This run uses the ASAP7 PDK with modified .lib files. The gates' delay, capacitance and power values were changed, so the results differ from those of the original ASAP7. The other PDK files (.lef, .gds, wire RC) are unchanged.

## src/rtl/control_rampa_pwm.sv

```systemverilog
`default_nettype none
// ============================================================================
// control_rampa_pwm : soft-start duty slew controller and PWM period counter
// Rev 1.0
// ============================================================================
module control_rampa_pwm #(
  parameter int unsigned ANCHO   = 10,
  parameter int unsigned PERIODO = 1000,
  parameter int unsigned PASO    = 4
) (
  input  logic             clk,
  input  logic             reset,
  input  logic             habilitar,
  input  logic [ANCHO-1:0] cuenta_objetivo,
  output logic [ANCHO-1:0] contador_clk,
  output logic [ANCHO-1:0] cuenta_max,
  output logic             fin_periodo,
  output logic             en_objetivo,
  output logic [1:0]       estado
);

  typedef enum logic [1:0] {
    REPOSO   = 2'b00,
    RAMPA    = 2'b01,
    ESTABLE  = 2'b10,
    DESCARGA = 2'b11
  } estado_t;

  localparam logic [ANCHO-1:0] c_PERIODO  = ANCHO'(PERIODO);
  localparam logic [ANCHO-1:0] c_ULTIMO   = ANCHO'(PERIODO - 1);
  localparam logic [ANCHO-1:0] c_PASO     = ANCHO'(PASO);
  localparam logic [ANCHO:0]   c_PASO_EXT = (ANCHO+1)'(PASO);

  estado_t          r_estado,      w_estado_sig;
  logic [ANCHO-1:0] r_contador,    w_contador_sig;
  logic [ANCHO-1:0] r_cuenta_max,  w_cuenta_max_sig;
  logic [ANCHO-1:0] r_objetivo_lat, w_objetivo_lat_sig;
  logic             r_en_objetivo;

  logic             w_fin;
  logic [ANCHO-1:0] w_objetivo_clamp;
  logic [ANCHO-1:0] w_objetivo;
  logic [ANCHO-1:0] w_destino;
  logic             w_sube;
  logic [ANCHO:0]   w_dif;
  logic [ANCHO-1:0] w_slew;

  assign w_fin            = (r_estado != REPOSO) && (r_contador == c_ULTIMO);
  assign w_objetivo_clamp = (cuenta_objetivo > c_PERIODO) ? c_PERIODO : cuenta_objetivo;
  // The live input is only trusted in the boundary cycle; elsewhere the latch stands in.
  assign w_objetivo       = w_fin ? w_objetivo_clamp : r_objetivo_lat;
  assign w_destino        = habilitar ? w_objetivo : '0;

  assign w_sube = (w_destino > r_cuenta_max);
  assign w_dif  = w_sube ? ({1'b0, w_destino} - {1'b0, r_cuenta_max})
                         : ({1'b0, r_cuenta_max} - {1'b0, w_destino});
  // A full step cannot overshoot here because the remaining distance exceeds PASO.
  assign w_slew = (w_dif <= c_PASO_EXT) ? w_destino
                : (w_sube ? (r_cuenta_max + c_PASO) : (r_cuenta_max - c_PASO));

  always_comb begin
    w_estado_sig       = r_estado;
    w_contador_sig     = r_contador;
    w_cuenta_max_sig   = r_cuenta_max;
    w_objetivo_lat_sig = r_objetivo_lat;

    if (w_fin) begin
      w_objetivo_lat_sig = w_objetivo_clamp;
    end

    case (r_estado)
      REPOSO: begin
        w_contador_sig   = '0;
        w_cuenta_max_sig = '0;
        if (habilitar) begin
          w_estado_sig = RAMPA;
        end
      end
      RAMPA, ESTABLE: begin
        w_contador_sig = w_fin ? '0 : (r_contador + ANCHO'(1));
        if (w_fin) begin
          w_cuenta_max_sig = w_slew;
          if (!habilitar) begin
            w_estado_sig = DESCARGA;
          end else if (w_slew == w_destino) begin
            w_estado_sig = ESTABLE;
          end else begin
            w_estado_sig = RAMPA;
          end
        end
      end
      default: begin
        w_contador_sig = w_fin ? '0 : (r_contador + ANCHO'(1));
        if (w_fin) begin
          w_cuenta_max_sig = w_slew;
          if (habilitar) begin
            w_estado_sig = RAMPA;
          end else if (w_slew == '0) begin
            w_estado_sig = REPOSO;
          end
        end
      end
    endcase
  end

  always_ff @(posedge clk or negedge reset) begin
    if (!reset) begin
      r_estado       <= REPOSO;
      r_contador     <= '0;
      r_cuenta_max   <= '0;
      r_objetivo_lat <= '0;
      r_en_objetivo  <= 1'b0;
    end else begin
      r_estado       <= w_estado_sig;
      r_contador     <= w_contador_sig;
      r_cuenta_max   <= w_cuenta_max_sig;
      r_objetivo_lat <= w_objetivo_lat_sig;
      r_en_objetivo  <= (w_estado_sig == ESTABLE);
    end
  end

  assign contador_clk = r_contador;
  assign cuenta_max   = r_cuenta_max;
  assign fin_periodo  = w_fin;
  assign en_objetivo  = r_en_objetivo;
  assign estado       = r_estado;

endmodule
`default_nettype wire

```

## config.mk

```make
export PLATFORM = asap7
export DESIGN_NAME = control_rampa_pwm
export DESIGN_NICKNAME = d
export VERILOG_FILES = /design/src/rtl/control_rampa_pwm.sv
export SDC_FILE = /design/constraint.sdc
export NUM_CORES = 1
export LEC_CHECK = 0
export BC_NLDM_LIB_FILES = /design/modified/asap7sc7p5t_AO_RVT_FF_nldm_211120.lib /design/modified/asap7sc7p5t_INVBUF_RVT_FF_nldm_220122.lib /design/modified/asap7sc7p5t_OA_RVT_FF_nldm_211120.lib /design/modified/asap7sc7p5t_SIMPLE_RVT_FF_nldm_211120.lib /design/modified/asap7sc7p5t_SEQ_RVT_FF_nldm_220123.lib
export BUFFER_PORTS_ARGS = -buffer_cell BUFx2_ASAP7_75t_R
export CORE_MARGIN = 1
export CORE_UTILIZATION = 41
export CORNER = BC
export CTS_CLUSTER_DIAMETER = 20
export DETAILED_ROUTE_END_ITERATION = 16
export PLACE_DENSITY = 0.66
export SLEW_MARGIN = 5
export SYNTH_ARGS = -nofsm -noshare
export SYNTH_HDL_FRONTEND = slang
export SYNTH_SLANG_ARGS = --single-unit
```

## constraint.sdc

```tcl
# times in ps, capacitances in fF
create_clock -name clk -period 1305 [get_ports clk]
set_input_delay 0 -clock clk [delete_from_list [all_inputs] [get_ports clk]]
set_output_delay 0 -clock clk [all_outputs]
set_load 1 [all_outputs]
```

## asap7_excerpts/config.mk

```make
# Some lines of asap7/config.mk
# A value set with ?= is a default, which the design's own settings replace.
export DONT_USE_CELLS          = *x1p*_ASAP7* *xp*_ASAP7*
export DONT_USE_CELLS          += SDF* ICG*
export PLACE_DENSITY ?= 0.60
export MIN_ROUTING_LAYER       ?= M2
export MIN_CLK_ROUTING_LAYER   ?= M4
export MAX_ROUTING_LAYER       ?= M7
```

## asap7_excerpts/tech.lef

```lef
# Some lines of asap7/lef/asap7_tech_1x_201209.lef
LAYER M2
  TYPE ROUTING ;
  DIRECTION HORIZONTAL ;
  WIDTH 0.018 ;
  PITCH 0.045 0.036 ;
END M2
LAYER M3
  TYPE ROUTING ;
  DIRECTION VERTICAL ;
  PITCH 0.036 ;
  WIDTH 0.018 ;
END M3
LAYER M4
  TYPE ROUTING ;
  DIRECTION HORIZONTAL ;
  PITCH 0.048 ;
  WIDTH 0.024 ;
END M4
LAYER M5
  TYPE ROUTING ;
  DIRECTION VERTICAL ;
  PITCH 0.048 ;
  WIDTH 0.024 ;
END M5
LAYER M6
  TYPE ROUTING ;
  DIRECTION HORIZONTAL ;
  PITCH 0.064 ;
  WIDTH 0.032 ;
END M6
LAYER M7
  TYPE ROUTING ;
  DIRECTION VERTICAL ;
  PITCH 0.064 ;
  WIDTH 0.032 ;
  TYPE ROUTING ;
  DIRECTION VERTICAL ;
END M7
# Some lines of asap7/lef/asap7sc7p5t_28_R_1x_220121a.lef
SITE asap7sc7p5t
  CLASS CORE ;
  SIZE 0.054 BY 0.270 ;
END asap7sc7p5t
```

## asap7_excerpts/setRC.tcl

```tcl
# Some lines of asap7/setRC.tcl
# Resistance in kohm and capacitance in fF, per um of wire. Final timing uses extracted values instead.
set_layer_rc -layer M2 -resistance 4.62311E-02 -capacitance 1.84542E-01
set_layer_rc -layer M3 -resistance 3.63251E-02 -capacitance 1.53955E-01
set_layer_rc -layer M4 -resistance 2.03083E-02 -capacitance 1.89434E-01
set_layer_rc -layer M5 -resistance 1.93005E-02 -capacitance 1.71593E-01
set_layer_rc -layer M6 -resistance 1.18619E-02 -capacitance 1.76146E-01
set_layer_rc -layer M7 -resistance 1.25311E-02 -capacitance 1.47030E-01
set_wire_rc -signal -resistance 3.23151E-02 -capacitance 1.73323E-01
set_wire_rc -clock -resistance 5.13971E-02 -capacitance 1.44549E-01
```

## asap7_excerpts/modified/cells.lib

```liberty
/* modified .lib (not the original values) */
/* An excerpt, not the whole library; the values are the modified ones that the flow read. It holds,
   for a selection of cell families, the type with the most total area after synthesis of the first
   run. Some cells of the worst setup path after layout of the first run are included. Some of that
   path's arcs have their delay table, with only the index points near the path's slews and loads.
   Of an arc's conditions, only those that set its delay on the path are kept. The other tables are
   samples, cut to their first index points. All files have the units and conditions of the first.
   Other cells, attributes and tables are omitted. */
/* /design/modified/asap7sc7p5t_AO_RVT_FF_nldm_211120.lib (modified) */
library (asap7sc7p5t_AO_RVT_FF_nldm_211120) {
  delay_model : table_lookup;
  capacitive_load_unit (1,ff);
  leakage_power_unit : "1pW";
  time_unit : "1ps";
  voltage_unit : "1V";
  nom_voltage : 0.77;
  lu_table_template (delay_template_7x7_x1) {
    variable_1 : input_net_transition;
    variable_2 : total_output_net_capacitance;
  }
  cell (AO21x1_ASAP7_75t_R) {
    area : 0.08748;
    leakage_power () {
      value : 71.3531;
    }
    pin (Y) {
      direction : output;
      function : "(A1 * A2) + (B)";
      timing () {
        related_pin : "B";
        timing_sense : positive_unate;
        timing_type : combinational;
        when : "(!A1 * A2)";
        cell_rise (delay_template_7x7_x1) {
          index_1 ("5, 10, 20");
          index_2 ("1.44, 2.88");
          values ( \
            "12.2281, 16.0677", \
            "13.6596, 17.5112", \
            "15.7814, 19.6714" \
          );
        }
      }
    }
    pin (A1) {
      direction : input;
      capacitance : 0.824611;
    }
    pin (A2) {
      direction : input;
      capacitance : 0.84345;
    }
    pin (B) {
      direction : input;
      capacitance : 0.843836;
    }
  }
}
/* /design/modified/asap7sc7p5t_INVBUF_RVT_FF_nldm_220122.lib (modified) */
library (asap7sc7p5t_INVBUF_RVT_FF_nldm_211120) {
  lu_table_template (delay_template_7x7_x1) {
    variable_1 : input_net_transition;
    variable_2 : total_output_net_capacitance;
  }
  cell (BUFx2_ASAP7_75t_R) {
    area : 0.0729;
    leakage_power () {
      value : 95.6765;
    }
    pin (Y) {
      direction : output;
      function : "A";
      timing () {
        related_pin : "A";
        timing_sense : positive_unate;
        timing_type : combinational;
        cell_rise (delay_template_7x7_x1) {
          index_1 ("5, 10");
          index_2 ("1.44, 2.88");
          values ( \
            "12.1913, 14.3885", \
            "13.6562, 15.8478" \
          );
        }
      }
    }
    pin (A) {
      direction : input;
      capacitance : 0.628976;
    }
  }
  cell (INVx1_ASAP7_75t_R) {
    area : 0.04374;
    leakage_power () {
      value : 57.7307;
    }
    pin (Y) {
      direction : output;
      function : "!A";
      timing () {
        related_pin : "A";
        timing_sense : negative_unate;
        timing_type : combinational;
        cell_rise (delay_template_7x7_x1) {
          index_1 ("80, 160");
          index_2 ("0.72, 1.44");
          values ( \
            "18.5258, 24.7403", \
            "25.4338, 33.6833" \
          );
        }
      }
    }
    pin (A) {
      direction : input;
      capacitance : 0.820459;
    }
  }
}
/* /design/modified/asap7sc7p5t_OA_RVT_FF_nldm_211120.lib (modified) */
library (asap7sc7p5t_OA_RVT_FF_nldm_211120) {
  lu_table_template (delay_template_7x7_x1) {
    variable_1 : input_net_transition;
    variable_2 : total_output_net_capacitance;
  }
  cell (OA211x2_ASAP7_75t_R) {
    area : 0.11664;
    leakage_power () {
      value : 170.299;
    }
    pin (Y) {
      direction : output;
      function : "(A1 * B * C) + (A2 * B * C)";
    }
    pin (A1) {
      direction : input;
      capacitance : 0.768456;
    }
    pin (A2) {
      direction : input;
      capacitance : 0.809995;
    }
    pin (B) {
      direction : input;
      capacitance : 0.620564;
    }
    pin (C) {
      direction : input;
      capacitance : 0.635111;
    }
  }
  cell (OA21x2_ASAP7_75t_R) {
    area : 0.10206;
    pin (Y) {
      direction : output;
      function : "(A1 * B) + (A2 * B)";
      timing () {
        related_pin : "A2";
        timing_sense : positive_unate;
        timing_type : combinational;
        cell_fall (delay_template_7x7_x1) {
          index_1 ("10, 20, 40");
          index_2 ("5.76, 11.52");
          values ( \
            "19.3766, 25.0272", \
            "21.7184, 27.3491", \
            "25.5341, 31.2543" \
          );
        }
      }
    }
    pin (A1) {
      direction : input;
      capacitance : 0.878067;
    }
    pin (A2) {
      direction : input;
      capacitance : 0.920856;
    }
    pin (B) {
      direction : input;
      capacitance : 0.903576;
    }
  }
}
/* /design/modified/asap7sc7p5t_SIMPLE_RVT_FF_nldm_211120.lib (modified) */
library (asap7sc7p5t_SIMPLE_RVT_FF_nldm_250407) {
  lu_table_template (delay_template_7x7) {
    variable_1 : input_net_transition;
    variable_2 : total_output_net_capacitance;
  }
  power_lut_template (power_template_7x7) {
    variable_1 : input_transition_time;
    variable_2 : total_output_net_capacitance;
  }
  cell (AND2x2_ASAP7_75t_R) {
    area : 0.08748;
    cell_leakage_power : 92.3034;
    leakage_power () {
      value : 92.3034;
    }
    pin (Y) {
      direction : output;
      function : "(A * B)";
    }
    pin (A) {
      direction : input;
      capacitance : 0.576838;
    }
    pin (B) {
      direction : input;
      capacitance : 0.588551;
    }
  }
  cell (AND2x4_ASAP7_75t_R) {
    area : 0.1458;
    pin (Y) {
      direction : output;
      function : "(A * B)";
      timing () {
        related_pin : "A";
        timing_sense : positive_unate;
        timing_type : combinational;
        cell_fall (delay_template_7x7) {
          index_1 ("5, 10, 20");
          index_2 ("5.76, 11.52, 23.04");
          values ( \
            "18.3183, 22.555, 30.2889", \
            "20.2042, 24.4433, 32.1909", \
            "23.8689, 28.1123, 35.8568" \
          );
        }
      }
    }
    pin (A) {
      direction : input;
      capacitance : 1.15086;
    }
    pin (B) {
      direction : input;
      capacitance : 1.10905;
    }
  }
  cell (FAx1_ASAP7_75t_R) {
    area : 0.20412;
    pin (CON) {
      direction : output;
      function : "(!A * !B) + (!A * !CI) + (!B * !CI)";
      timing () {
        related_pin : "CI";
        timing_sense : negative_unate;
        timing_type : combinational;
        when : "(A * !B)";
        cell_fall (delay_template_7x7) {
          index_1 ("10, 20, 40");
          index_2 ("2.88, 5.76");
          values ( \
            "26.6352, 41.244", \
            "30.3796, 45.0373", \
            "37.7808, 52.6754" \
          );
        }
      }
    }
    pin (SN) {
      direction : output;
      function : "(A * B * !CI) + (A * !B * CI) + (!A * B * CI) + (!A * !B * !CI)";
    }
    pin (A) {
      direction : input;
      capacitance : 2.32934;
    }
    pin (B) {
      direction : input;
      capacitance : 2.55586;
    }
    pin (CI) {
      direction : input;
      capacitance : 1.88247;
    }
  }
  cell (MAJx2_ASAP7_75t_R) {
    area : 0.13122;
    cell_leakage_power : 172.098;
    leakage_power () {
      value : 172.098;
    }
    pin (Y) {
      direction : output;
      function : "(A * B) + (A * C) + (B * C)";
    }
    pin (A) {
      direction : input;
      capacitance : 0.752501;
    }
    pin (B) {
      direction : input;
      capacitance : 1.4258;
    }
    pin (C) {
      direction : input;
      capacitance : 1.22785;
    }
  }
  cell (NAND2x1_ASAP7_75t_R) {
    area : 0.08748;
    cell_leakage_power : 68.6414;
    leakage_power () {
      value : 68.6414;
    }
    pin (Y) {
      direction : output;
      function : "(!A) + (!B)";
      timing () {
        related_pin : "A";
        timing_sense : negative_unate;
        timing_type : combinational;
        cell_rise (delay_template_7x7) {
          index_1 ("5, 10");
          index_2 ("0.72, 1.44, 2.88");
          values ( \
            "6.51415, 8.19605, 11.4654", \
            "7.89094, 9.58289, 12.8745" \
          );
        }
      }
    }
    pin (A) {
      direction : input;
      capacitance : 1.33794;
    }
    pin (B) {
      direction : input;
      capacitance : 1.33988;
    }
  }
  cell (NOR2x1_ASAP7_75t_R) {
    area : 0.08748;
    cell_leakage_power : 59.6348;
    leakage_power () {
      value : 59.6348;
    }
    pin (Y) {
      direction : output;
      function : "(!A * !B)";
      timing () {
        related_pin : "A";
        timing_sense : negative_unate;
        timing_type : combinational;
        cell_rise (delay_template_7x7) {
          index_1 ("5, 10");
          index_2 ("0.72, 1.44");
          values ( \
            "7.00172, 8.95111", \
            "8.25938, 10.271" \
          );
        }
      }
    }
    pin (A) {
      direction : input;
      capacitance : 1.10033;
    }
    pin (B) {
      direction : input;
      capacitance : 1.11523;
    }
  }
  cell (OR3x1_ASAP7_75t_R) {
    area : 0.08748;
    cell_leakage_power : 64.798;
    leakage_power () {
      value : 64.798;
    }
    pin (Y) {
      direction : output;
      function : "(A) + (B) + (C)";
      timing () {
        related_pin : "A";
        timing_sense : positive_unate;
        timing_type : combinational;
        cell_fall (delay_template_7x7) {
          index_1 ("40, 80");
          index_2 ("1.44, 2.88, 5.76, 11.52");
          values ( \
            "25.9635, 29.8524, 36.5658, 48.8064", \
            "31.9053, 35.8218, 42.5619, 54.9962" \
          );
        }
      }
      internal_power () {
        related_pin : "C";
        rise_power (power_template_7x7) {
          index_1 ("5, 10, 20");
          index_2 ("0.72, 1.44");
          values ( \
            "0.202949, 0.20959", \
            "0.197897, 0.203178", \
            "0.193157, 0.19788" \
          );
        }
      }
    }
    pin (A) {
      direction : input;
      capacitance : 0.660232;
    }
    pin (B) {
      direction : input;
      capacitance : 0.619319;
    }
    pin (C) {
      direction : input;
      capacitance : 0.652731;
    }
  }
  cell (TIEHIx1_ASAP7_75t_R) {
    area : 0.04374;
    cell_leakage_power : 1.21078;
    leakage_power () {
      value : 1.21078;
    }
    pin (H) {
      direction : output;
      function : "1";
    }
  }
  cell (XNOR2x2_ASAP7_75t_R) {
    area : 0.16038;
    cell_leakage_power : 274.77;
    leakage_power () {
      value : 274.77;
    }
    pin (Y) {
      direction : output;
      function : "(A * B) + (!A * !B)";
      timing () {
        related_pin : "B";
        timing_sense : negative_unate;
        timing_type : combinational;
        when : "!A";
        cell_fall (delay_template_7x7) {
          index_1 ("10, 20");
          index_2 ("1.44, 2.88");
          values ( \
            "31.1697, 34.3031", \
            "33.4812, 36.6162" \
          );
        }
      }
      internal_power () {
        related_pin : "B";
        rise_power (power_template_7x7) {
          index_1 ("5, 10, 20");
          index_2 ("1.44, 2.88, 5.76");
          values ( \
            "0.871257, 0.885006, 0.896675", \
            "0.862934, 0.87586, 0.888243", \
            "0.857888, 0.871073, 0.883572" \
          );
        }
      }
    }
    pin (A) {
      direction : input;
      capacitance : 1.3528;
    }
    pin (B) {
      direction : input;
      capacitance : 1.26792;
    }
  }
}
/* /design/modified/asap7sc7p5t_SEQ_RVT_FF_nldm_220123.lib (modified) */
library (asap7sc7p5t_SEQ_RVT_FF_nldm_220123) {
  lu_table_template (delay_template_7x7) {
    variable_1 : input_net_transition;
    variable_2 : total_output_net_capacitance;
  }
  power_lut_template (passive_power_template_7x1) {
    variable_1 : input_transition_time;
  }
  cell (DFFASRHQNx1_ASAP7_75t_R) {
    area : 0.37908;
    leakage_power () {
      value : 367.995;
    }
    pin (QN) {
      direction : output;
      function : "IQN";
      timing () {
        related_pin : "CLK";
        timing_sense : non_unate;
        timing_type : rising_edge;
        cell_fall (delay_template_7x7) {
          index_1 ("10, 20");
          index_2 ("5.76, 11.52, 23.04");
          values ( \
            "64.8759, 82.2753, 113.309", \
            "68.0176, 85.414, 116.442" \
          );
        }
      }
    }
    pin (CLK) {
      direction : input;
      capacitance : 0.774854;
      internal_power () {
        when : "(!D * !RESETN * !SETN * !QN)";
        rise_power (passive_power_template_7x1) {
          index_1 ("5, 10, 20");
          values ( \
            "0.197355, 0.194499, 0.191733" \
          );
        }
      }
    }
    pin (D) {
      direction : input;
      capacitance : 0.960081;
    }
    pin (RESETN) {
      direction : input;
      capacitance : 1.23648;
    }
    pin (SETN) {
      direction : input;
      capacitance : 1.79327;
    }
    ff (IQN,IQNN) {
      clear : "!SETN";
      clocked_on : "CLK";
      next_state : "!D";
      preset : "!RESETN";
    }
  }
}
```

# results with the modified .lib
# [Word level (Yosys, flattened, before mapping)]
# Index checks and enable logic that the tools add are counted.
[classes] n_lt_le_gt_ge=3 mux=18 n_eq_ne=5 n_reduce_logical=6 add_sub_neg=5
[ops] operator="10-bit 2-to-1 mux" n=9
[ops] operator="10-bit by 10-bit subtractor with 11-bit output" n=2
[ops] operator="2-bit 2-to-1 mux" n=7
[ops] operator="11-bit by 3-bit less-or-equal comparator with 1-bit output (second input constant)" n=1
[ops] operator="11-bit 2-to-1 mux" n=1
[ops] operator="10-bit by 1-bit adder with 10-bit output (second input constant)" n=1
[ops] operator="10-bit by 3-bit adder with 10-bit output (second input constant)" n=1
[ops] operator="10-bit equality test" n=1
[ops] operator="10-bit equality test (second input constant)" n=1
[ops] operator="10-bit greater-than comparator" n=1
[ops] operator="10-bit greater-than comparator (second input constant)" n=1
[ops] operator="10-bit logical NOT" n=1
[ops] operator="10-bit by 3-bit subtractor with 10-bit output (second input constant)" n=1
[ops] operator="2-bit equality test (second input constant)" n=2
[ops] operator="2-bit case mux with 2 select lines" n=1
[ops] operator="2-bit nonzero test" n=2
[ops] operator="2-bit by 1-bit equality test with 1-bit output (second input constant)" n=1
[ops] operator="2-bit logical NOT" n=1
[ops] operator="2-bit OR reduction" n=1
[ops] operator="1-bit logical AND" n=1
[word_totals] output_inout_bits=24 word_cells=42 regBits=33

# [Depth between registers and ports, before layout]
# Gate-level depths: netlist of the first run.
[logic_depth] word_depth=14 ltp_mapped=21 depth_no_buf=18

# [Worst setup path before layout of the first run]
# Ideal clock, no wire load.
[synth_timing] path_kind="register -> register" start="register r_contador[8] (netlist: contador_clk[8])" end="register r_estado[0] (netlist: estado[0])" t_required_ps=1298.7 path_buffers=2 stages_incl_launch_ff=20 path_slack_ps=791.1 arrival_time_ps=507.6 cell_sequence="DFFASRHQNx1 INVx1 AND5x2 AND4x1 OR2x2 BUFx6f XNOR2x2 OR5x1 OA21x2 AND2x4 BUFx12f INVx8 FAx1 INVx1 AND5x1 AO21x1 XNOR2x2 OR4x1 OA31x2 OA211x2"
[synth_via] elab_chain_len=13 elab_cells_between_ends=20 cone_classes="add/sub (2); order compare (2); eq/ne (2); mux (12); reduce/logical (2)"
[synth_lines] item="start, declared" line_no="35" source="logic [ANCHO-1:0] r_contador, w_contador_sig;"
[synth_lines] item="start signal, assigned" line_no="115" source="r_contador <= w_contador_sig;"
[synth_lines] item="10-bit equality test (*)" line_no="48" source="assign w_fin = (r_estado != REPOSO) && (r_contador == c_ULTIMO);"
[synth_lines] item="1-bit logical AND (*)" line_no="48"
[synth_lines] item="10-bit 2-to-1 mux"
[synth_lines] item="10-bit 2-to-1 mux" line_no="52" source="assign w_destino = habilitar ? w_objetivo : '0;"
[synth_lines] item="10-bit by 10-bit subtractor with 11-bit output (tied with other cells)" line_no="56" source=": ({1'b0, r_cuenta_max} - {1'b0, w_destino});"
[synth_lines] item="11-bit 2-to-1 mux" line_no="55" source="assign w_dif = w_sube ? ({1'b0, w_destino} - {1'b0, r_cuenta_max})"
[synth_lines] item="11-bit by 3-bit less-or-equal comparator with 1-bit output" line_no="58" source="assign w_slew = (w_dif <= c_PASO_EXT) ? w_destino"
[synth_lines] item="10-bit 2-to-1 mux" line_no="58"
[synth_lines] item="10-bit equality test / 10-bit logical NOT (equally long branches)" line_no="85, 98"
[synth_lines] item="2-bit 2-to-1 mux (on tied branches)" line_no="85, 98"
[synth_lines] item="2-bit 2-to-1 mux (on tied branches)" line_no="83, 96"
[synth_lines] item="2-bit 2-to-1 mux (on tied branches)" line_no="81, 94"
[synth_lines] item="2-bit case mux with 2 select lines (*)" line_no="71" source="case (r_estado)"
[synth_lines] item="named net w_estado_sig[0]" line_no="34" source="estado_t r_estado, w_estado_sig;"
[synth_lines] item="end signal, assigned" line_no="114" source="r_estado <= w_estado_sig;"
[synth_lines] item="end, declared" line_no="34"
# Mark *: on every way through the listed nets, which the timed path passes. The rest lies on a longest branch.
# A chain may end at the register's enable or synchronous reset.

# [Final worst setup path of the first run]
[layout_timing] start="register r_estado[1] (netlist: estado[1])" end="register r_estado[0] (netlist: estado[0])"
[layout_via] elab_chain_len=13 elab_cells_between_ends=24 cone_classes="add/sub (2); order compare (2); eq/ne (3); mux (12); reduce/logical (5)"
[layout_lines] item="2-bit nonzero test" line_no="48"
[layout_lines] item="1-bit logical AND" line_no="48"
[layout_lines] item="10-bit 2-to-1 mux"
[layout_lines] item="10-bit 2-to-1 mux" line_no="52"
[layout_lines] item="10-bit by 10-bit subtractor with 11-bit output (tied with other cells)" line_no="56"
[layout_lines] item="11-bit 2-to-1 mux" line_no="55"
[layout_lines] item="11-bit by 3-bit less-or-equal comparator with 1-bit output" line_no="58"
[layout_lines] item="10-bit 2-to-1 mux" line_no="58"
[layout_lines] item="10-bit equality test / 10-bit logical NOT (equally long branches)" line_no="85, 98"
[layout_lines] item="2-bit 2-to-1 mux (on tied branches)" line_no="85, 98"
[layout_lines] item="2-bit 2-to-1 mux (on tied branches)" line_no="83, 96"
[layout_lines] item="2-bit 2-to-1 mux (on tied branches)" line_no="81, 94"
[layout_lines] item="2-bit case mux with 2 select lines (*)" line_no="71"
[layout_lines] item="named net w_estado_sig[0]" line_no="34"
# Marks and branches as above.

# [Cells and area after synthesis of the first run, for the excerpt's cell types]
[synth_cell_usage] cell_type="DFFASRHQNx1" n=33 area_um2=12.510
[synth_cell_usage] cell_type="XNOR2x2" n=21 area_um2=3.368
[synth_cell_usage] cell_type="OR3x1" n=32 area_um2=2.799
[synth_cell_usage] cell_type="NAND2x1" n=24 area_um2=2.100
[synth_cell_usage] cell_type="AO21x1" n=22 area_um2=1.925
[synth_cell_usage] cell_type="INVx1" n=40 area_um2=1.750
[synth_cell_usage] cell_type="OA211x2" n=15 area_um2=1.750
[synth_cell_usage] cell_type="OA21x2" n=17 area_um2=1.735
[synth_cell_usage] cell_type="AND2x2" n=19 area_um2=1.662
[synth_cell_usage] cell_type="MAJx2" n=9 area_um2=1.181
[synth_cell_usage] cell_type="BUFx2" n=12 area_um2=0.875
[synth_cell_usage] cell_type="NOR2x1" n=8 area_um2=0.700
[synth_cell_usage] cell_type="AND2x4" n=2 area_um2=0.292
[synth_cell_usage] cell_type="FAx1" n=1 area_um2=0.204
[synth_cell_usage] cell_type="TIEHIx1" n=1 area_um2=0.044
[synth_cell_usage] cell_type="other types (34)" n=141 area_um2=17.758
[synth_cell_usage] cell_type="all cells" n=397 area_um2=50.651

# [Worst setup path after layout of the first run, arc by arc]
# Extracted parasitics: loads include the wires, and delays are computed at the effective capacitance, not at the whole load.
[layout_launch] path_kind="register -> register" launch_clock_arrival_ps=40.6
[layout_path_arcs] cell_type="DFFASRHQNx1" arc="CLK to QN" edge_in_out="rise to fall" wire_delay_in_ps=0.0 in_slew_ps=19.7 fanout=8 output_load_fF=8.38 arc_delay_ps=75.3
[layout_path_arcs] cell_type="AND2x4" arc="B to Y" edge_in_out="fall to fall" wire_delay_in_ps=1.1 in_slew_ps=62.2 fanout=2 output_load_fF=2.18 arc_delay_ps=28.7
[layout_path_arcs] cell_type="OR5x1" arc="E to Y" edge_in_out="fall to fall" wire_delay_in_ps=0.1 in_slew_ps=8.9 fanout=17 output_load_fF=14.97 arc_delay_ps=61.4
[layout_path_arcs] cell_type="OR3x1" arc="A to Y" edge_in_out="fall to fall" wire_delay_in_ps=4.2 in_slew_ps=78.8 fanout=3 output_load_fF=2.93 arc_delay_ps=35.6
[layout_path_arcs] cell_type="AND3x1" arc="C to Y" edge_in_out="fall to fall" wire_delay_in_ps=0.2 in_slew_ps=18.7 fanout=7 output_load_fF=9.06 arc_delay_ps=38.6
[layout_path_arcs] cell_type="XNOR2x1" arc="B to Y" edge_in_out="fall to fall" wire_delay_in_ps=1.6 in_slew_ps=55.8 fanout=8 output_load_fF=7.77 arc_delay_ps=47.0
[layout_path_arcs] cell_type="OR5x1" arc="A to Y" edge_in_out="fall to fall" wire_delay_in_ps=0.3 in_slew_ps=64.1 fanout=1 output_load_fF=0.98 arc_delay_ps=34.7
[layout_path_arcs] cell_type="OA21x2" arc="A2 to Y" edge_in_out="fall to fall" wire_delay_in_ps=0.1 in_slew_ps=11.8 fanout=7 output_load_fF=6.14 arc_delay_ps=19.8
[layout_path_arcs] cell_type="AND2x4" arc="A to Y" edge_in_out="fall to fall" wire_delay_in_ps=0.7 in_slew_ps=16.2 fanout=8 output_load_fF=15.81 arc_delay_ps=29.0
[layout_path_arcs] cell_type="INVx8" arc="A to Y" edge_in_out="fall to rise" wire_delay_in_ps=1.1 in_slew_ps=27.4 fanout=8 output_load_fF=8.87 arc_delay_ps=13.2
[layout_path_arcs] cell_type="FAx1" arc="CI to CON" edge_in_out="rise to fall" wire_delay_in_ps=1.3 in_slew_ps=18.0 fanout=5 output_load_fF=4.25 arc_delay_ps=36.5
[layout_path_arcs] cell_type="INVx1" arc="A to Y" edge_in_out="fall to rise" wire_delay_in_ps=0.4 in_slew_ps=80.4 fanout=1 output_load_fF=0.61 arc_delay_ps=17.6
[layout_path_arcs] cell_type="AND5x1" arc="C to Y" edge_in_out="rise to rise" wire_delay_in_ps=0.0 in_slew_ps=21.5 fanout=1 output_load_fF=0.90 arc_delay_ps=34.7
[layout_path_arcs] cell_type="AO21x1" arc="B to Y" edge_in_out="rise to rise" wire_delay_in_ps=0.1 in_slew_ps=15.5 fanout=1 output_load_fF=1.44 arc_delay_ps=14.8
[layout_path_arcs] cell_type="XNOR2x2" arc="B to Y" edge_in_out="rise to fall" wire_delay_in_ps=0.1 in_slew_ps=11.8 fanout=2 output_load_fF=1.84 arc_delay_ps=32.4
[layout_path_arcs] cell_type="OR4x1" arc="D to Y" edge_in_out="fall to fall" wire_delay_in_ps=0.2 in_slew_ps=13.1 fanout=1 output_load_fF=1.68 arc_delay_ps=27.0
[layout_path_arcs] cell_type="OA31x2" arc="A3 to Y" edge_in_out="fall to fall" wire_delay_in_ps=0.1 in_slew_ps=14.4 fanout=2 output_load_fF=2.78 arc_delay_ps=16.5
[layout_path_arcs] cell_type="OA211x2" arc="A1 to Y" edge_in_out="fall to fall" wire_delay_in_ps=0.3 in_slew_ps=10.5 fanout=1 output_load_fF=1.23 arc_delay_ps=18.0
[layout_capture] arrival_time_ps=633.5 t_required_ps=1344.4 path_slack_ps=710.9

# results with the modified .lib
==> results.md, run 1 <==
- Core box area: roughly 120 sq um
- H-Tree Depth: 2
- Ys async rst share: 100%
- Initial DRC count: 43
- Adder-cell share of the synthesized area: 2.73%
- Clock Latency Late Sink: ~42 ps
- Most common cell after layout, fill and taps aside: BUFx2
- I/O Buffers: 36
- Final hold vios: 0
- Main synth FF type: DFFASRHQNx1
- Die height: between 10 and 15 microns
- CTS tree: done
- Vias in the first global route: 3,795
- Drt total wl: approximately 1.2 mm
- Post-synth top area share: about 25%
- M2 Use GR: between 10% and 20%
- Full die area: 172 sq um
- Commonest non-fill, non-tap cells in the layout: BUFx2, INVx1, DFFASRHQNx1, TIEHIx1, OR3x1
- GR Util All Layers: under 10%
- DR vias/cell: about 7.5
- Achievable Freq: between 1.5 and 2 GHz
- Final ANT Viol Nets: 0
- Relative slew margins: between 60% and 70%
- Final period utilization: 45.5%
- Min Tclk post-route: 594 ps
- Yosys reg bits: 33
- Initial core utilization: a little over two fifths
- Critical path cell sequence: AND2x4, OR5x1, OR3x1, AND3x1, XNOR2x1, OR5x1, OA21x2, AND2x4, INVx8, FAx1, INVx1, AND5x1, AO21x1, XNOR2x2, OR4x1, OA31x2, OA211x2
- M4 global-route usage: ~1.7%
- Post-synthesis simple-gate area fraction: between 30% and 40%
- WL/cell: around 2.1 microns
- Congestion Overflow GR: 0
- Startpoint types: flop
- Total negative setup slack: 0 ps
- Comb pwr share: between 20% and 30%
- Antenna cell count: 0
- Top-Level Pins: 37
- # setup viols final: 0
- Sw Share: 52.8%
- Mapped Area: 50.7 sq um
- First-pass GRT wire length: roughly 1.9 mm
- Tightest Hold Check Type: input pin to flop
- GP Congestion: roughly 0.60
- Fin Hold WS: roughly 3.2 ps
- Rows: 40
- Synth top area cells: DFFASRHQNx1, XNOR2x2, OR3x1
- Peak supply drop: ~660 uV
- Fin nets: slightly below 500
- Slowest CP cell: DFFASRHQNx1
- Chip Width: 13.1 microns
- Main combinational cell family by area after synthesis: simple AND/OR/NAND/NOR gates
- Seq/Total Area, Yosys: roughly a quarter
- Compound-Gate Fraction of Synth Area: roughly a quarter
- Leak: between 0.04 and 0.05 uW
- Worst Path Arrival: about 630 ps
- Postcts setup bufs: 0
- Via count: ~4,200
- Pin count of the biggest net entering global routing: 23
- Max Slew Vio Count: 0
- HPWL after DPL: around 920 microns
- Fillers: 634
- Critical Path Sink Type: flop
- Worst path required time: 1344 ps
- Fraction of layout cells with a size suffix above 1: between 30% and 40%
- CP top delay family: simple AND/OR/NAND/NOR gates
- Syn. warnings: 1
- Pwr dens: roughly 900 nW/um^2
- Clock sink total: 33
- Seq pwr share: 27.3%
- Crit Path Max Fanout: 17
- Status: completed
- Clk pwr share: around half
- Worst slew pin tran: about 110 ps
- Post-synthesis xor/xnor area fraction: 7.66%
- Syn-to-layout area delta: 12.2%
- Max-cap check violation count: 0
- Critical Path Max Stage Delay: between 70 and 80 ps
- CTS buffer count: 5
- Grt M3 use: 17.8%
- Clock slew at reported path FFs: ~20 ps
- RSZ-0062 raised after global routing: no
- Syn avg cell area: 0.128 sq um
- DR pass1 iterations: 4
- Post-synth top area cell: DFFASRHQNx1
- Library cells used by synthesis: just under 50
- CP Buf/Inv Count: 2
- Net Switching: between 20 and 30 uW
- CTS Buffer Depth: 2
- Internal power: 23.8 uW
- Clk_skew: 3.34 ps
- Residual DRC count: 0
- Layer with the highest usage: M2
- Syn Inst Count: 397
- Clk root buf: BUFx4
- Setup CP Type: flop to flop
kinds of logic after synthesis:
kind of cell    Yosys count
compound gates          105
xor+xnor                 24
fa+ha+maj                10
buf+inv                  67
flops                    33
other cells               1
simple gates            157
worst reg2reg max path, stage by stage, from the launching register on:
cell and delay [ps]:
DFFASRHQNx1 75, AND2x4 30, OR5x1 61, OR3x1 40
AND3x1 39, XNOR2x1 49, OR5x1 35, OA21x2 20
AND2x4 30, INVx8 14, FAx1 38, INVx1 18
AND5x1 35, AO21x1 15, XNOR2x2 33, OR4x1 27
OA31x2 17, OA211x2 18
flip-flops by register name (all words and copies together), names as in the netlist:
name / count
cuenta_max: 10
contador_clk: 10
r_objetivo_lat: 10
en_objetivo: 1
estado: 2
per-layer routing:
layer,wire [microns],vias up
M6,0,0
M5,26,0
M4,105,29
M1,-,1552
M3,620,282
M7,0,-
M2,434,2303
layout make-up:
class	instances	area [sq um]	share of cell area, %
repair buffers	61	4.45	7.82
multi-input cells	296	33.3	58.7
tie cells	33	1.44	2.54
well taps	80	2.33	4.10
clock inverters	2	0.146	0.257
flip-flops and latches	33	12.5	22.0
inverters	42	1.98	3.49
clock buffers	6	0.627	1.10
path summary, 6_finish.rpt:
path                       slack (ps)  depth (start not counted)                end               start
max reg2reg                       711                         17          estado[0]           estado[1]
max                               711                         17          estado[0]           estado[1]
min reg2reg                        42                          1  r_objetivo_lat[2]   r_objetivo_lat[2]
min                                 3                          6  r_objetivo_lat[2]  cuenta_objetivo[2]
min in group asynchronous           4                          5          estado[1]               reset
max in group asynchronous        1267                          5    contador_clk[7]               reset
per-stage QoR:
stage          area [sq um]  total power (uW)  setup WS (ps)  instances  utilization [%]
5_1_grt                56.8              52.8            697        553             47.5
2_1_floorplan          52.1              22.1            791        429                -
4_1_cts                56.8              50.8            718        553             47.5
3_3_place_gp           54.2              24.4            727        520             45.4
3_5_place_dp           54.2              24.4            720        520             45.4
6_report               56.8              50.6            711        553             47.5
what timing repair did:
| action | CTS | global route |
|---|---|---|
| endpoints found under the hold margin | 43 | 0 |
| hold buffers | 25 | 0 |
| resized for setup | 0 | 0 |
synthesized netlist by cell type, types with 6 or more instances:
master and number:
INVx1 40, DFFASRHQNx1 33, OR3x1 32, NAND2x1 24, AO21x1 22, XNOR2x2 21, AND2x2 19, AND3x1 18
OR4x1 18, OA21x2 17, OA211x2 15, BUFx2 12, OR2x2 11, AO32x1 9, MAJx2 9, OAI21x1 9
AOI21x1 8, NOR2x1 8, AND4x1 6, BUFx6f 6, OR5x1 6
power by group through the flow:
stage          logic (uW)  clock network [uW]  registers, uW
5_1_grt              11.9                27.2           13.8
2_1_floorplan        7.83                   0           14.3
4_1_cts              11.2                25.7           13.8
3_3_place_gp         10.2                   0           14.3
3_5_place_dp         10.2                   0           14.3
6_report             11.4                25.4           13.8
Note: power is estimated with default switching activity, not from simulation.
==> inputs of run 2 (changes only) <==
==> constraint.sdc (replaced) <==
# times in ps, capacitances in fF
create_clock -name clk -period 604 [get_ports clk]
set_input_delay 0 -clock clk [delete_from_list [all_inputs] [get_ports clk]]
set_output_delay 0 -clock clk [all_outputs]
set_load 1 [all_outputs]
# results with the modified .lib
==> results.md, run 2 (synthesis gave the netlist of run 1 again) <==
- Reg2reg setup slack: 37 ps
- Clk_skew: between 3 and 4 ps
- M2 wire length: approximately 450 microns
- Leak: 0.0474 uW
- Grt M3 use: 17.5%
- CP top delay family: simple AND/OR/NAND/NOR gates
- Critical path cell sequence: AND2x4, OR5x1, OR3x1, OA211x2, XNOR2x1, OR5x1, OA21x2, AND2x4, INVx8, FAx1, INVx1, AND5x1, AO21x1, XNOR2x2, OR4x1, OA31x2, OA211x2
- Status: completed
- Antenna cell count: 0
- CTS buffer count: 5
- CTS tree: done
- Startpoint types: flop
- M2 Use GR: a little under a fifth
- Die height: approximately 13 microns
- CP Buf/Inv Count: 2
- Pwr dens: roughly 1900 nW/um^2
- Hold_sp: cuenta_objetivo[2]
- Achievable Freq: ~1.8 GHz
- RSZ-0062 raised after global routing: no
- Worst path required time: between 600 and 700 ps
- Fraction of layout cells with a size suffix above 1: 39.5%
- Slowest CP cell: DFFASRHQNx1
- I/O Buffers: 36
- Most common cell after layout, fill and taps aside: BUFx2
- Critical Path Max Stage Delay: 74 ps
- Fin nets: between 400 and 500
- Initial core utilization: a little over two fifths
- Critical Path Source: estado[1]
- Clock slew at reported path FFs: 20 ps
- # setup viols final: 0
- GP Congestion: between 0.6 and 0.7
- Max Slew Vio Count: 0
- Residual DRC count: 0
- Max-cap check violation count: 0
- Clock sink total: 33
- Worst slew pin tran: around 110 ps
- Top-Level Pins: 37
- Crit Path Max Fanout: 17
- Total negative setup slack: 0 ps
- Vias in the first global route: around 3,700
- Tightest Hold Check Type: input pin to flop
- First-pass GRT wire length: ~1.9 mm
- Final period utilization: a little over nine tenths
- Via count: 4,119
- Syn-to-layout area delta: 13.1%
- Core box area: approximately 120 sq um
- Initial DRC count: ~110
- Min Tclk post-route: roughly 570 ps
- Commonest non-fill, non-tap cells in the layout: BUFx2, INVx1, DFFASRHQNx1, TIEHIx1, OR3x1
- Final ANT Viol Nets: 0
- Postcts setup bufs: 0
- CTS Buffer Depth: 2
- DR pass1 iterations: 5
- Full die area: 172 sq um
- Layer with the highest usage: M2
- Pwr Total: between 100 and 150 uW
- DR vias/cell: between 7 and 8
- Final hold vios: 0
- Critical Path Sink Type: flop
- Chip Width: around 13 microns
- M4 global-route usage: between 1 and 1.5%
- Drt total wl: roughly 1.2 mm
- Setup CP Type: flop to flop
- WL M3: between 600 and 700 microns
- Peak supply drop: 1310 uV
- Relative slew margins: about two thirds
- RR Startpoint: estado[1]
- Clock Latency Late Sink: just over 40 ps
- Worst Path Arrival: between 600 and 700 ps
- Clk root buf: BUFx4
- Pin count of the biggest net entering global routing: 18
- HPWL after DPL: around 930 microns
- H-Tree Depth: 2
- Congestion Overflow GR: 0
- WL/cell: approximately 2.1 microns
- GR Util All Layers: just over 8%
- Wire length on M4: about 99 microns
- Rows: 40
-- run 2: cell count changes in the layout (fill, tap and decap cells not counted) --
cell,delta
BUFx3,+5
-- run 2: report_power, final --
part / leakage [uW] / switching (uW) / internal [uW] / total [uW]
registers: 0.00683 / 0 / 29.8 / 29.8
clock network: 0.000699 / 39.8 / 14.9 / 54.8
logic: 0.0399 / 17.7 / 6.74 / 24.5
total: 0.0474 / 57.6 / 51.5 / 109
-- run 2: worst paths after layout --
check                           cells past startpoint                end
worst max-delay path                               17          estado[0]
worst min-delay path                                6  r_objetivo_lat[2]
worst max register to register                     17          estado[0]
worst min register to register                      1  r_objetivo_lat[2]
max in group asynchronous                           5    contador_clk[7]
min in group asynchronous                           5      cuenta_max[0]
-- run 2: stage by stage --
step	hold WS (ps)	cells	area [sq um]	util, %	setup slack (ps)
final	0.911	558	57.3	47.9	37.1
after global routing	1.59	558	57.3	47.9	24.5
after CTS	0.500	558	57.3	47.9	43.1
after detailed placement	16.0	525	54.7	45.7	45.5
after global placement	16.1	525	54.7	45.7	53.9
after floorplan	-18.9	429	52.1	-	90.1
-- run 2: worst reg2reg max path, stage delays in order (launching register included) --
cell         delay (ps)
DFFASRHQNx1          74
AND2x4               29
OR5x1                61
OR3x1                31
OA211x2              29
XNOR2x1              36
OR5x1                34
OA21x2               20
AND2x4               29
INVx8                16
FAx1                 39
INVx1                20
AND5x1               36
AO21x1               16
XNOR2x2              33
OR4x1                27
OA31x2               17
OA211x2              18
-- run 2: final cells by class --
class / count / area (sq um)
Tap cell: 80 / 2.33
Fill cell: 661 / 62.3
Clock buffer: 6 / 0.627
Sequential cell: 33 / 12.5
Timing Repair Buffer: 66 / 4.88
Tie cell: 33 / 1.44
Clock inverter: 2 / 0.146
Inverter: 42 / 1.98
Multi-Input combinational cell: 296 / 33.3
-- run 2: per-layer routing --
layer,share of wire [%],up-vias
M1,-,1562
M2,38,2271
M3,51,258
M4,8.4,28
M5,2.3,0
M6,0,0
M7,0,-
-- run 2: what timing repair did --
item | CTS | global route
gates resized for setup | 0 | 0
hold endpoints to repair | 43 | 0
hold buffers | 25 | 0
==> inputs of run 3 (changes only) <==
--- a/config.mk
+++ b/config.mk
@@ -10,6 +10,7 @@
 export CORE_MARGIN = 1
 export CORE_UTILIZATION = 41
 export CORNER = BC
+export CTS_BUF_LIST = BUFx8_ASAP7_75t_R
 export CTS_CLUSTER_DIAMETER = 20
 export DETAILED_ROUTE_END_ITERATION = 16
 export PLACE_DENSITY = 0.66
# results with the modified .lib
==> results.md, run 3 (synthesis gave the netlist of run 1 again) <==
- Worst Path Arrival: roughly 600 ps
- Cells on Worst Hold Path: 4
- Vias in the first global route: ~3,700
- Final ANT Viol Nets: 0
- # resized after CTS: 0
- Final setup margin: 39.0 ps
- Commonest non-fill, non-tap cells in the layout: BUFx2, INVx1, DFFASRHQNx1, TIEHIx1, OR3x1
- GR Util All Layers: just over 8%
- Hold_sp: cuenta_objetivo[6]
- Slowest CP cell: DFFASRHQNx1
- Achievable Freq: between 1.5 and 2 GHz
- Internal power: about 60 uW
- Congestion Overflow GR: 0
- Peak supply drop: 1450 uV
- Critical R2R Capture: estado[0]
- Residual DRC count: 0
- GP Congestion: slightly above 0.6
- WL M3: about 600 microns
- Clock Latency Late Sink: about 36 ps
- DR vias/cell: approximately 7.5
- Top-Level Pins: 37
- Final period utilization: slightly above 90%
- HPWL after DPL: a little over 900 microns
- Syn-to-layout area delta: 12.3%
- Full die area: between 150 and 200 sq um
- Sw Share: between 50% and 60%
- Most common cell after layout, fill and taps aside: BUFx2
- CTS Buffer Depth: 2
- RR Startpoint: estado[1]
- CTS tree: done
- Drt total wl: 1.18 mm
- Initial DRC count: 121
- Min-Delay Endpoint: r_objetivo_lat[6]
- Cells on worst reg2reg path: 17
- Antenna cell count: 0
- Comb pwr share: between 20 and 25%
- First-pass GRT wire length: about 1.9 mm
- Tightest Hold Check Type: input pin to flop
- Setup WS pre-CTS: about 46 ps
- RSZ-0062 raised after global routing: no
- Chip Width: approximately 13 microns
- Clk pwr share: 54.5%
- WL/cell: ~2.1 microns
- Wire length on M4: about 98 microns
- Total negative setup slack: 0 ps
- CTS Hold Buffers Added: 16
- DR pass1 iterations: 2
- Final hold vios: 0
- I/O Buffers: 36
- Crit Path Max Fanout: 17
- Clk_skew: 2.21 ps
- Min Tclk post-route: around 570 ps
- Clk root buf: BUFx8
- Startpoint types: flop
- Fin nets: 482
- # setup viols final: 0
- Status: completed
- Relative slew margins: between 50% and 60%
- Clock slew at reported path FFs: 14 ps
- Clock sink total: 33
- Pin count of the biggest net entering global routing: 31
- Highest Signal Layer: M5
- Seq pwr share: 25.5%
- Max-cap check violation count: 0
- Worst path required time: 636 ps
- Setup CP Type: flop to flop
- Leak: 0.0473 uW
- Via count: between 4,000 and 5,000
- Reg2reg setup slack: 39 ps
- Critical Path Source: estado[1]
- CTS buffer count: 5
- Die height: ~13 microns
- H-Tree Depth: 2
- M2 wire length: 450 microns
- Net Switching: 59.4 uW
- Pwr dens: between 2000 and 2500 nW/um^2
- Critical Path Sink Type: flop
- Core box area: around 120 sq um
- Fraction of layout cells with a size suffix above 1: a little under two fifths
- Max Slew Vio Count: 0
- Rows: 40
- Fillers: 660
- Worst slew pin tran: 153 ps
- Critical Path Max Stage Delay: slightly above 70 ps
- Critical path cell sequence: AND2x4, OR5x1, OR3x1, OA211x2, XNOR2x1, OR5x1, OA21x2, AND2x4, INVx8, FAx1, INVx1, AND5x1, AO21x1, XNOR2x2, OR4x1, OA31x2, OA211x2
- Initial core utilization: between 40% and 50%
- Postcts setup bufs: 0
==> run 3: area by class of cell <==
type | count | area [sq um] | share of cell area (%)
repair buffers | 57 | 4.23 | 7.43
clock buffers | 5 | 0.875 | 1.54
multi-input cells | 296 | 33.3 | 58.6
clock inverters | 3 | 0.190 | 0.333
inverters | 42 | 1.98 | 3.48
flip-flops and latches | 33 | 12.5 | 22.0
tie cells | 33 | 1.44 | 2.54
well taps | 80 | 2.33 | 4.10
==> run 3: metal layers <==
metal	GRT usage [%]	up-vias
M7	0	-
M6	0	0
M5	1.91	0
M4	1.56	26
M3	17.1	248
M2	18.8	2283
M1	-	1544
==> run 3: worst max-delay path by stage <==
| stage | slack (ps) | endpoint |
|---|---|---|
| floorplan | 90 | estado[0] |
| global placement | 54 | estado[0] |
| detailed placement | 46 | estado[0] |
| CTS | 44 | estado[0] |
| global route | 25 | estado[0] |
| finish | 39 | estado[0] |
==> run 3: worst max-delay path, delay by kind of cell, from the launching register on <==
kind	cells	cell delay [ps]
AND/OR/NAND/NOR	7	245
AO/OA/AOI/OAI	5	99
flip-flops	1	72
XOR/XNOR	2	68
adder cells (fa/ha/maj)	1	37
buffers and inverters	2	32
==> run 3: through the flow <==
step / area [sq um] / utilization (%) / hold WS (ps) / total power [uW] / cells
6_report: 56.9 / 47.6 / 0.941 / 118 / 549
5_1_grt: 56.9 / 47.6 / 1.53 / 122 / 549
4_1_cts: 56.9 / 47.6 / 0.180 / 119 / 549
3_5_place_dp: 54.7 / 45.7 / 16.0 / 52.8 / 525
3_3_place_gp: 54.7 / 45.7 / 16.1 / 52.8 / 525
2_1_floorplan: 52.1 / - / -18.9 / 47.7 / 429
==> run 3: power by group through the flow <==
stage / clock network [uW] / logic [uW] / registers [uW]
final: 64.3 / 23.7 / 30.0
after global routing: 67.6 / 24.8 / 30.0
after CTS: 65.2 / 23.5 / 30.1
after detailed placement: 0 / 22.0 / 30.8
after global placement: 0 / 22.0 / 30.8
after floorplan: 0 / 16.9 / 30.8
